--- config.mk ---
export PLATFORM = ihp-sg13g2
export DESIGN_NAME = speck_round_encrypt
export DESIGN_NICKNAME = d
export VERILOG_FILES = /design/src/rtl/speck_pkg.sv /design/src/rtl/speck_hs_stage.sv /design/src/rtl/speck_round_encrypt.sv
export SDC_FILE = /design/constraint.sdc
export NUM_CORES = 1
export LEC_CHECK = 0
export BUFFER_PORTS_ARGS = -buffer_cell sg13g2_buf_2
export CAP_MARGIN = 20
export CELL_PAD_IN_SITES_DETAIL_PLACEMENT = 0
export CELL_PAD_IN_SITES_GLOBAL_PLACEMENT = 1
export CORE_AREA = 20 20 386 389
export DETAILED_ROUTE_END_ITERATION = 6
export DIE_AREA = 0 0 406 409
export GPL_TIMING_DRIVEN = 0
export PLACE_DENSITY_LB_ADDON = 0.12
export SYNTH_ARGS = -nofsm -noshare
export SYNTH_HDL_FRONTEND = slang
export SYNTH_SLANG_ARGS = --single-unit
--- constraint.sdc ---
create_clock -name clk -period 2.5 [get_ports clk]
set_input_delay 0.5 -clock clk [delete_from_list [all_inputs] [get_ports clk]]
set_output_delay 0.5 -clock clk [all_outputs]
set_load 0.01 [all_outputs]
--- src/rtl/speck_pkg.sv ---
// Shared SPECK128/128 constants, handshake FSM state type and rotate helpers.
// Latency: n/a (package only).
// Backpressure: n/a (package only).
package speck_pkg;

  localparam int WORD  = 64;
  localparam int ALPHA = 8;
  localparam int BETA  = 3;

  typedef enum logic [1:0] {
    ST_IDLE = 2'd0,
    ST_BUSY = 2'd1,
    ST_DONE = 2'd2
  } hs_state_t;

  // Rotate right by n (0..63); n == 0 yields x because the left shift by 64 is zero.
  function automatic logic [63:0] ror64(input logic [63:0] x, input int unsigned n);
    ror64 = (x >> n) | (x << (64 - n));
  endfunction

  // Rotate left by n (0..63).
  function automatic logic [63:0] rol64(input logic [63:0] x, input int unsigned n);
    rol64 = (x << n) | (x >> (64 - n));
  endfunction

endpackage

--- src/rtl/speck_hs_stage.sv ---
// Generic latch/compute/hold handshake stage; the datapath lives outside and sees o_lat_dat.
// Latency: start sampled at edge N -> o_res/o_finished valid after edge N+1.
// Backpressure: none; start is ignored while BUSY, re-accepted in IDLE or DONE.
module speck_hs_stage
  import speck_pkg::*;
#(
  parameter int IN_W  = 8,
  parameter int OUT_W = 8
) (
  input  logic             clk,
  input  logic             rst,
  input  logic             i_start,
  input  logic [IN_W-1:0]  i_dat,
  output logic [IN_W-1:0]  o_lat_dat,
  input  logic [OUT_W-1:0] i_res,
  output logic [OUT_W-1:0] o_res,
  output logic             o_finished
);

  hs_state_t        r_state;
  logic [IN_W-1:0]  r_lat;
  logic [OUT_W-1:0] r_res;
  logic             r_fin;

  // Handshake FSM: latch operands on accept, capture the computed result one cycle later, hold it.
  always_ff @(posedge clk) begin
    if (rst) begin
      r_state <= ST_IDLE;
      r_lat   <= '0;
      r_res   <= '0;
      r_fin   <= 1'b0;
    end else begin
      case (r_state)
        ST_IDLE, ST_DONE: begin
          if (i_start) begin
            r_lat   <= i_dat;
            r_fin   <= 1'b0;
            r_state <= ST_BUSY;
          end
        end
        ST_BUSY: begin
          r_res   <= i_res;
          r_fin   <= 1'b1;
          r_state <= ST_DONE;
        end
        default: r_state <= ST_IDLE;
      endcase
    end
  end

  assign o_lat_dat  = r_lat;
  assign o_res      = r_res;
  assign o_finished = r_fin;

endmodule

--- src/rtl/speck_round_encrypt.sv ---
// One SPECK128/128 round plus one key-schedule step, each behind its own start/finished handshake.
// Latency: start at edge N -> result and finished after edge N+1, held until next accept.
// Backpressure: none; start ignored in BUSY. Key schedule present only with SPECK_KEY_SCHEDULE_EN.
module speck_round_encrypt #(
  parameter int WORD  = 64,
  parameter int ALPHA = 8,
  parameter int BETA  = 3
) (
  input  logic              clk,
  input  logic              rst,
  input  logic              rnd_start,
  input  logic [2*WORD-1:0] plaintext,
  input  logic [WORD-1:0]   subkey,
  output logic [2*WORD-1:0] ciphertext,
  output logic              rnd_finished,
  input  logic              ks_start,
  input  logic [2*WORD-1:0] key,
  input  logic [4:0]        ks_round,
  output logic [2*WORD-1:0] out_key,
  output logic              ks_finished
);

  import speck_pkg::*;

  // ---------------- round channel ----------------
  logic [3*WORD-1:0] w_rnd_in;
  logic [3*WORD-1:0] w_rnd_lat;
  logic [WORD-1:0]   w_rx;
  logic [WORD-1:0]   w_ry;
  logic [WORD-1:0]   w_rk;
  logic [WORD-1:0]   w_rx_new;
  logic [WORD-1:0]   w_ry_new;

  assign w_rnd_in = {plaintext, subkey};
  assign w_rx     = w_rnd_lat[3*WORD-1:2*WORD];
  assign w_ry     = w_rnd_lat[2*WORD-1:WORD];
  assign w_rk     = w_rnd_lat[WORD-1:0];

  // Addition wraps modulo 2^64: the carry out of bit 63 is simply dropped.
  assign w_rx_new = (ror64(w_rx, ALPHA) + w_ry) ^ w_rk;
  assign w_ry_new = rol64(w_ry, BETA) ^ w_rx_new;

  speck_hs_stage #(
    .IN_W  (3*WORD),
    .OUT_W (2*WORD)
  ) u_rnd_stage (
    .clk        (clk),
    .rst        (rst),
    .i_start    (rnd_start),
    .i_dat      (w_rnd_in),
    .o_lat_dat  (w_rnd_lat),
    .i_res      ({w_rx_new, w_ry_new}),
    .o_res      (ciphertext),
    .o_finished (rnd_finished)
  );

  // ---------------- key-schedule channel ----------------
`ifdef SPECK_KEY_SCHEDULE_EN
  logic [2*WORD+4:0] w_ks_in;
  logic [2*WORD+4:0] w_ks_lat;
  logic [WORD-1:0]   w_kk;
  logic [WORD-1:0]   w_kl;
  logic [4:0]        w_ki;
  logic [WORD-1:0]   w_kl_new;
  logic [WORD-1:0]   w_kk_new;

  assign w_ks_in = {key, ks_round};
  assign w_kk    = w_ks_lat[2*WORD+4:WORD+5];
  assign w_kl    = w_ks_lat[WORD+4:5];
  assign w_ki    = w_ks_lat[4:0];

  // Round index is XORed as given; values >= 31 are not flagged.
  assign w_kl_new = (w_kk + ror64(w_kl, ALPHA)) ^ {{(WORD-5){1'b0}}, w_ki};
  assign w_kk_new = rol64(w_kk, BETA) ^ w_kl_new;

  speck_hs_stage #(
    .IN_W  (2*WORD+5),
    .OUT_W (2*WORD)
  ) u_ks_stage (
    .clk        (clk),
    .rst        (rst),
    .i_start    (ks_start),
    .i_dat      (w_ks_in),
    .o_lat_dat  (w_ks_lat),
    .i_res      ({w_kk_new, w_kl_new}),
    .o_res      (out_key),
    .o_finished (ks_finished)
  );
`else
  // Channel absent: outputs tied low, request inputs deliberately left unconsumed.
  logic w_unused_ks;
  assign w_unused_ks = ^{ks_start, key, ks_round};
  assign out_key     = '0;
  assign ks_finished = 1'b0;
`endif

endmodule

==> summary.txt, run 1 <==
Status - finished, violations left
Failing checks - negative setup slack
Clock sink count - 323
P_leak - 5723 nW
Post-layout util - 33.08%
Worst path top cell family by delay - compound AO/OA/AOI/OAI gates
Final setup viols - 3
Worst R2R End - u_rnd_stage.o_res[63]
Global Route Usage Sum - 8.682%
Max-slew violations - 0
Largest net degree at the start of global routing - 9
MaxCap Viol Count - 0
Final min period - 2568 ps
Root buffer cell - buf_16
Port bufs - 323
Share of the synthesized area in the top cell type - 47.64%
Via-per-instance ratio - 5.107
Total Routed Length - 113500 µm
Top sig layer - Metal4
First-pass GRT wire length - 154700 µm
CP max FO - 5
FF-to-FF setup slack - -70 ps
Die height - 409 µm
Post-route ant nets - 0
Crit path buffers/inverters - 4
Remaining global-route overflow - 0
Max frequency - 389.3 MHz
H-Tree Depth - 3
Final net count - 3535
Synthesis-to-layout area growth - 32.18%
Max-fanout violation count - 0
DR WL/cell - 35.35 µm
Drt drc - 0
CP max-delay cell - or4_1
Worst skew pair latency - 290 ps
Routed Metal2 length - 58200 µm
Setup Crit Path Kind - flip-flop to flip-flop
Worst Path Required - 2660 ps
Filler instances - 9001
Avg Inst Size Synth - 15.19 µm²
Worst Setup Slack, final - -68.48 ps
Die W - 406 µm
First DRT Iteration DRCs - 647
VDD IR max - 11.25 mV
Gate power share - 12.9%
Vias in the first global route - 17553
Hold path cells - 2
Measured slew at the worst slew-check pin - 541.8 ps
Sw power - 0.003043 W
Start of the worst register-to-register path - u_rnd_stage.o_lat_dat[88]
Final period util - 102.7%
Ratio of cells with drive above 1 in the final layout - 17.87%
R2R depth - 18
Reg clk slew, reported paths - 30 ps
Worst Hold Class - flip-flop to flip-flop
Dpl hpwl - 94610 µm
Internal Pwr Total - 0.01151 W
Slew headroom - 78.39%
Iteration count of the initial detailed-routing pass - 5
Core area - 132700 µm²
Synth warn - 1
Pwr/cell area - 331.6 nW/µm²
Critical Path Source Type - flip-flop
Synth Register Bits - 323
Most frequent cells in the layout - buf_1, buf_2, tiehi
Metal4 WL - 1141 µm
Post-synthesis cell type count - 40
Post-Syn Instances - 2187
CTS tree - done
Post-synthesis sequential area ratio - 47.64%
Antenna Cells - 0
Hold Path Origin - u_rnd_stage.o_res[11]
WL Metal3 - 54210 µm
Detailed-route via count - 16404
Non-filler cells in the finished layout - 3212
Gpl congestion - 0.5543
Maximum root-to-sink buffer count - 3
Die ar. - 166100 µm²
Tap cells - 0
Critical Path AT - 2730 ps
Final Power - 0.01456 W
Ports - 587
CTS Buf Count - 50
Worst Skew - 5.395 ps
Worst Hold End - u_rnd_stage.o_res[11]
Placed cells - 3051
RSZ-0062 raised after global routing - yes
Area contributors post-synth - dfrbpq_1, xnor2_1, a22oi_1
Antenna violations before repair - 0
Switching Fraction - 20.90%
Commonest non-fill, non-tap cell in the layout - buf_1
Row count - 96
Clock share of power - 35.4%
Worst path most repeated cell - o21ai_1
Mapped Area - 33220 µm²
Synth area leader - dfrbpq_1
Sequential share of power - 51.7%
Crit end category - flip-flop
Slowest stage delay, CP - 260 ps
Hold violation total from the final report - 0
Initial Util - 25.03%
Cells along the critical path - buf_1, nor2_1, nor4_1, or4_1, a22oi_1, buf_4, and4_1, o21ai_1, buf_2, buf_2, a21oi_2, o21ai_1, o21ai_1, nor2b_2, o21ai_1, xnor2_1, mux2_1, o21ai_1
[synthesized netlist by cell type (all sizes together)]
master / n
dfrbpq: 323
nor3: 49
buf: 344
tielo: 1
and2: 27
nand3b: 3
nand2b: 17
or3: 5
a21oi: 130
nand3: 18
tiehi: 1
nor2b: 13
a221oi: 22
inv: 229
or2: 28
nor4: 9
xor2: 66
nand2: 148
and3: 3
mux2: 1
xnor2: 190
nand4: 7
or4: 2
a21o: 14
o21ai: 90
and4: 5
nor2: 228
a22oi: 214
[cell families after synthesis]
family / after synthesis / synth area share (%)
buffers and inverters: 573 / 12.71
AND/OR/NAND/NOR: 562 / 13.80
AO/OA/AOI/OAI: 470 / 14.56
flip-flops: 323 / 47.64
XOR/XNOR: 256 / 11.19
other: 2 / 0.04370
multiplexers: 1 / 0.05463
[worst max-delay path by stage]
stage | startpoint | end | cells past startpoint
finish | u_rnd_stage.o_lat_dat[88] | u_rnd_stage.o_res[63] | 18
global route | u_rnd_stage.o_lat_dat[88] | u_rnd_stage.o_res[63] | 18
CTS | u_rnd_stage.o_lat_dat[86] | u_rnd_stage.o_res[56] | 15
detailed placement | u_rnd_stage.o_lat_dat[69] | u_rnd_stage.o_res[56] | 16
global placement | u_rnd_stage.o_lat_dat[64] | u_rnd_stage.o_res[56] | 15
floorplan | u_rnd_stage.o_lat_dat[79] | u_rnd_stage.o_res[48] | 17
[worst register-to-register path, delay by kind of cell (launching register included)]
| kind | cells | stage delay, ps |
|---|---|---|
| buffers and inverters | 4 | 470 |
| muxes | 1 | 200 |
| xor gates and xnor gates | 1 | 190 |
| AOI/OAI and AO/OA | 7 | 720 |
| DFF | 1 | 170 |
| and+or+nand+nor | 5 | 670 |
[layout make-up]
| type | instances | area, µm² | area share, % |
|---|---|---|---|
| flip-flops and latches | 323 | 15860 | 36.11 |
| multi-input cells | 1289 | 13440 | 30.60 |
| repair buffers | 539 | 4688 | 10.68 |
| tie cells | 452 | 3280 | 7.470 |
| plain buffers | 322 | 2765 | 6.297 |
| clock buffers | 58 | 2631 | 5.991 |
| inverters | 229 | 1254 | 2.855 |
[power groups by stage]
stage	clock (W)	combinational, W	sequential [W]
4_1_cts	0.00523	0.00187	0.00752
3_3_place_gp	0	0.00175	0.00756
2_1_floorplan	0	0.00107	0.00755
5_1_grt	0.00544	0.00211	0.00755
6_report	0.00515	0.00188	0.00752
3_5_place_dp	0	0.00183	0.00756
[state kept, by name, indices dropped and copies added, names as in the netlist]
register	cells
u_rnd_stage.o_lat_dat	192
u_rnd_stage.o_res	128
u_rnd_stage.o_finished	1
u_rnd_stage.r_state	2
[metrics by stage]
stage	setup slack (ps)	setup TNS, ps	cell area (µm²)	hold slack, ps
final	-68.48	-86.53	43910	296.2
after global routing	-186.1	-2943	43910	305.1
after CTS	-39.23	-61.35	43430	300.3
after detailed placement	-922.1	-31030	40080	293.0
after global placement	-753.6	-12130	39420	283.3
after floorplan	391.8	0	36490	296.6
[repair_timing]
action | CTS | global route
hold endpoints to repair | 0 | 0
setup buffers | 87 | 62
setup endpoints to repair | 63 | 49
pin swaps | 72 | 97
gates resized for setup | 54 | 60
hold buffers | 0 | 0
[per-layer routing]
| metal | up-vias | track usage [%] |
|---|---|---|
| Metal2 | 7385 | 19.88 |
| Metal5 | - | 0 |
| Metal1 | 8838 | - |
| Metal4 | 0 | 0.005075 |
| Metal3 | 181 | 15.26 |
Note: power is estimated with default switching activity, not from simulation.
==> inputs of run 2 (changes only) <==
CORE_AREA = 20 20 306 309   (was 20 20 386 389)
DIE_AREA = 0 0 326 329   (was 0 0 406 409)
==> summary.txt, run 2 (synthesis gave the netlist of run 1 again) <==
R2R depth - 34
Port bufs - 323
Slew headroom - 81.90%
Total negative setup slack - -266.2 ps
Global Route Usage Sum - 11.61%
CP max-delay cell - dfrbpq_1
CP max FO - 5
Ports - 587
Placement Cell Area - 40080 µm²
Ratio of cells with drive above 1 in the final layout - 16.73%
Worst Skew - 7.235 ps
MaxCap Viol Count - 0
Worst Hold Class - flip-flop to flip-flop
Max reg flops - 192
Synthesis-to-layout area growth - 32.79%
Critical Path Source Type - flip-flop
Core area - 80970 µm²
Max-fanout violation count - 0
Gpl congestion - 0.5593
Worst R2R End - u_rnd_stage.o_lat_dat[65]
Failing checks - negative setup slack
Status - finished, violations left
Antenna violations before repair - 0
Metal4 Use GR - 0.3035%
Final setup viols - 1
Hold Path Origin - u_rnd_stage.o_res[6]
Start of the worst register-to-register path - u_rnd_stage.o_lat_dat[65]
Commonest non-fill, non-tap cell in the layout - buf_1
Pwr/cell area - 326.8 nW/µm²
Root buffer cell - buf_16
Max frequency - 361.5 MHz
Worst Hold End - u_rnd_stage.o_res[6]
Max-slew violations - 0
First-pass GRT wire length - 137900 µm
Slowest stage delay, CP - 190 ps
Reg clk slew, reported paths - 30 ps
Placed cells - 3051
Grt Metal3 use - 19.01%
Hold violation total from the final report - 0
Most frequent cells in the layout - buf_1, buf_2, tiehi
Tap cells - 0
Measured slew at the worst slew-check pin - 453.8 ps
Dpl hpwl - 81180 µm
VDD IR max - 6.251 mV
Largest net degree at the start of global routing - 9
Via-per-instance ratio - 5.205
Final min period - 2766 ps
Antenna Cells - 0
CTS Buf Count - 50
Total Routed Length - 99350 µm
Maximum root-to-sink buffer count - 3
FF-to-FF setup slack - -270 ps
Initial Util - 41.03%
Final net count - 3581
Hold-fix buffers at CTS - 0
Clock sink count - 323
Final Power - 0.01442 W
Row count - 75
Detailed-route via count - 16957
RSZ-0062 raised after global routing - yes
Worst path most repeated cell - buf_1
Die ar. - 107300 µm²
Critical Path AT - 2930 ps
Die height - 329 µm
Setup Crit Path Kind - flip-flop to flip-flop
Setup WS pre-CTS - -614.4 ps
DR WL/cell - 30.49 µm
First DRT Iteration DRCs - 865
Post-route cell area - 44110 µm²
Worst Path Required - 2660 ps
Iteration count of the initial detailed-routing pass - 5
CTS tree - done
Vias in the first global route - 17176
Layer with the highest usage - Metal2
Drt drc - 0
Crit end category - flip-flop
GRT Metal2 Usage - 28.10%
Worst Setup Slack, final - -266.2 ps
Final period util - 110.6%
Remaining global-route overflow - 0
Die W - 326 µm
H-Tree Depth - 3
P_leak - 2525 nW
Non-filler cells in the finished layout - 3258
Post-route ant nets - 0
Worst skew pair latency - 280 ps
Hold path cells - 2
Critical path origin - u_rnd_stage.o_lat_dat[65]
## run 2: cell types whose count changed in the layout (fill, tap and decap cells not counted), sizes merged
| cell | before | now |
|---|---|---|
| buf | 919 | 965 |
## run 2: metrics by stage
stage / hold WS, ps / util [%]
finish: 297.2 / 54.48
floorplan: 296.6 / -
global route: 312.7 / 54.48
CTS: 296.5 / 53.62
detailed placement: 290.5 / 49.50
global placement: 282.1 / 48.68
## run 2: metal layers
layer	wire, µm	part of all wire, %	up-vias
Metal5	68	0.068	-
Metal3	44480	45	463
Metal4	4024	4.1	4
Metal1	-	-	8918
Metal2	50780	51	7572
## run 2: how the worst max path moves through the flow
stage                                 to  slack [ps]  depth (start not counted)
2_1_floorplan      u_rnd_stage.o_res[48]         390                         17
3_5_place_dp       u_rnd_stage.o_res[56]        -610                         16
5_1_grt        u_rnd_stage.o_lat_dat[65]        -390                         34
6_report       u_rnd_stage.o_lat_dat[65]        -270                         34
4_1_cts            u_rnd_stage.o_res[63]         -60                         19
3_3_place_gp       u_rnd_stage.o_res[56]        -370                         15
## run 2: power breakdown
group          internal [W]  switching [W]
logic              0.000744        0.00107
clock network       0.00337        0.00169
registers           0.00740       0.000133
total                0.0115        0.00290
## run 2: area by class of cell
type | count | area [µm²]
fillers | 4714 | 36850
flip-flops and latches | 323 | 15860
multi-input cells | 1289 | 13310
repair buffers | 585 | 4995
tie cells | 452 | 3280
plain buffers | 322 | 2792
clock buffers | 58 | 2631
inverters | 229 | 1248
## run 2: what timing repair did
action	in CTS	in global routing
gates resized for setup	27	54
pin swaps	45	77
setup buffers	95	92
cloned	0	0
setup endpoints to repair	47	51
## run 2: worst max-delay path: cells and delay by family, from the launching register on
kind            cells  cell delay (ps)
buf+inv            33             2390
compound gates      1               60
flops               1              190
==> inputs of run 3 (changes only) <==
CORE_AREA = 20 20 276 343   (was 20 20 306 309)
DIE_AREA = 0 0 296 363   (was 0 0 326 329)
REMOVE_ABC_BUFFERS = 1   (was unset)
==> summary.txt, run 3 (synthesis gave the netlist of run 1 again) <==
RSZ-0062 raised after global routing - yes
Setup WS pre-CTS - -876.2 ps
Post-layout util - 50.93%
Final period util - 97.78%
Status - completed
GRT Metal2 Usage - 22.21%
Core area - 81230 µm²
CTS tree - done
Ports - 587
Slowest stage delay, CP - 200 ps
Worst skew pair latency - 280 ps
First-pass GRT wire length - 119900 µm
Post-route ant nets - 0
Post-route cell area - 41370 µm²
Largest net degree at the start of global routing - 9
Remaining global-route overflow - 0
Critical Path Source Type - flip-flop
Via-per-instance ratio - 5.181
H-Tree Depth - 3
P_leak - 2662 nW
Placement Cell Area - 37510 µm²
Layer with the highest usage - Metal2
Vias in the first global route - 15851
Final min period - 2444 ps
Max reg flops - 192
Hold-fix buffers at CTS - 0
Total Routed Length - 83460 µm
Critical Path AT - 2590 ps
Final net count - 3267
Pwr/cell area - 341.2 nW/µm²
First DRT Iteration DRCs - 586
Die height - 363 µm
Antenna violations before repair - 0
Row count - 84
Synthesis-to-layout area growth - 24.53%
Max-fanout violation count - 0
CP max FO - 8
Hold violation total from the final report - 0
Reg clk slew, reported paths - 30 ps
Clock sink count - 323
Final setup viols - 0
Root buffer cell - buf_16
Worst path top cell family by delay - compound AO/OA/AOI/OAI gates
Antenna Cells - 0
Cells along the critical path - buf_4, xor2_1, buf_1, buf_1, buf_1, buf_1, and4_1, a221oi_1, and4_1, o21ai_1, buf_2, a21oi_2, o21ai_1, o21ai_1, nor2b_2, o21ai_1, xnor2_1, mux2_1, o21ai_1
Die W - 296 µm
Metal4 Use GR - 0%
Max frequency - 409.1 MHz
Global Route Usage Sum - 9.814%
Dpl hpwl - 67380 µm
MaxCap Viol Count - 0
Crit path buffers/inverters - 6
Worst Path Required - 2650 ps
Ratio of cells with drive above 1 in the final layout - 16.44%
Worst path most repeated cell - o21ai_1
Detailed-route via count - 15254
DR WL/cell - 28.35 µm
Worst hold slack - 293.5 ps
Maximum root-to-sink buffer count - 3
Commonest non-fill, non-tap cell in the layout - buf_2
Worst Hold Class - flip-flop to flip-flop
Worst Skew - 7.038 ps
Worst Setup Slack, final - 55.58 ps
Measured slew at the worst slew-check pin - 344.4 ps
Tap cells - 0
VDD IR max - 5.957 mV
Iteration count of the initial detailed-routing pass - 5
Most frequent cells in the layout - buf_2, tiehi, dfrbpq_1
Slew headroom - 86.26%
Setup Crit Path Kind - flip-flop to flip-flop
Initial Util - 40.90%
Port bufs - 323
Grt Metal3 use - 17.45%
Crit end category - flip-flop
CTS Buf Count - 50
Final Power - 0.01412 W
CP max-delay cell - o21ai_1
Drt drc - 0
Max-slew violations - 0
Gpl congestion - 0.6205
Die ar. - 107400 µm²
-- run 3: cell count changes in the layout (fill, tap and decap cells not counted), moves of 13 or more --
| cell | delta |
|---|---|
| buf_1 | -237 |
| buf_4 | -18 |
| buf_8 | -13 |
| dfrbpq_1 | -16 |
| dfrbpq_2 | +16 |
| buf_2 | -44 |
-- run 3: path summary, 6_finish.rpt --
check	from	to	slack, ps	cells after the start
worst max-delay path	u_rnd_stage.o_lat_dat[170]	u_rnd_stage.o_res[63]	60	19
worst min-delay path	u_rnd_stage.o_res[4]	u_rnd_stage.o_res[4]	290	2
worst max register to register	u_rnd_stage.o_lat_dat[170]	u_rnd_stage.o_res[63]	60	19
worst min register to register	u_rnd_stage.o_res[4]	u_rnd_stage.o_res[4]	290	2
-- run 3: cell type report --
type / count / area (µm²)
tie: 452 / 3280
fill: 4914 / 39860
multi-input combinational: 1289 / 13320
clock buffer: 58 / 2631
timing repair buffer: 593 / 5010
sequential: 323 / 15890
inverter: 229 / 1248
-- run 3: worst register-to-register path: cells and delay by family, from the launching register on --
| kind | cells | stage delay [ps] |
|---|---|---|
| buffers and inverters | 6 | 550 |
| xor gates and xnor gates | 2 | 250 |
| AOI/OAI and AO/OA | 7 | 820 |
| muxes | 1 | 190 |
| DFF | 1 | 190 |
| and+or+nand+nor | 3 | 330 |
-- run 3: stage by stage --
stage	TNS, ps	instances
floorplan	-447570	2293
global placement	-1610290	2616
detailed placement	-121380	2763
CTS	-11.51	2859
global route	-1724	2944
finish	0	2944
-- run 3: power breakdown --
part | switching [W] | total, W | internal, W
clock network | 0.00167 | 0.00505 | 0.00337
registers | 0.000192 | 0.00760 | 0.00741
logic | 0.000850 | 0.00147 | 0.000621
total | 0.00272 | 0.0141 | 0.0114
-- run 3: what timing repair did --
| action | in CTS | in global routing |
|---|---|---|
| pin swaps | 40 | 82 |
| setup buffers | 40 | 89 |
| gates cloned | 0 | 0 |
| resized for setup | 15 | 64 |
| setup endpoints to repair | 257 | 85 |
-- run 3: layer usage --
layer	wire (µm)	up-vias
Metal5	0	-
Metal4	1068	0
Metal3	41080	174
Metal2	41310	6776
Metal1	-	8304
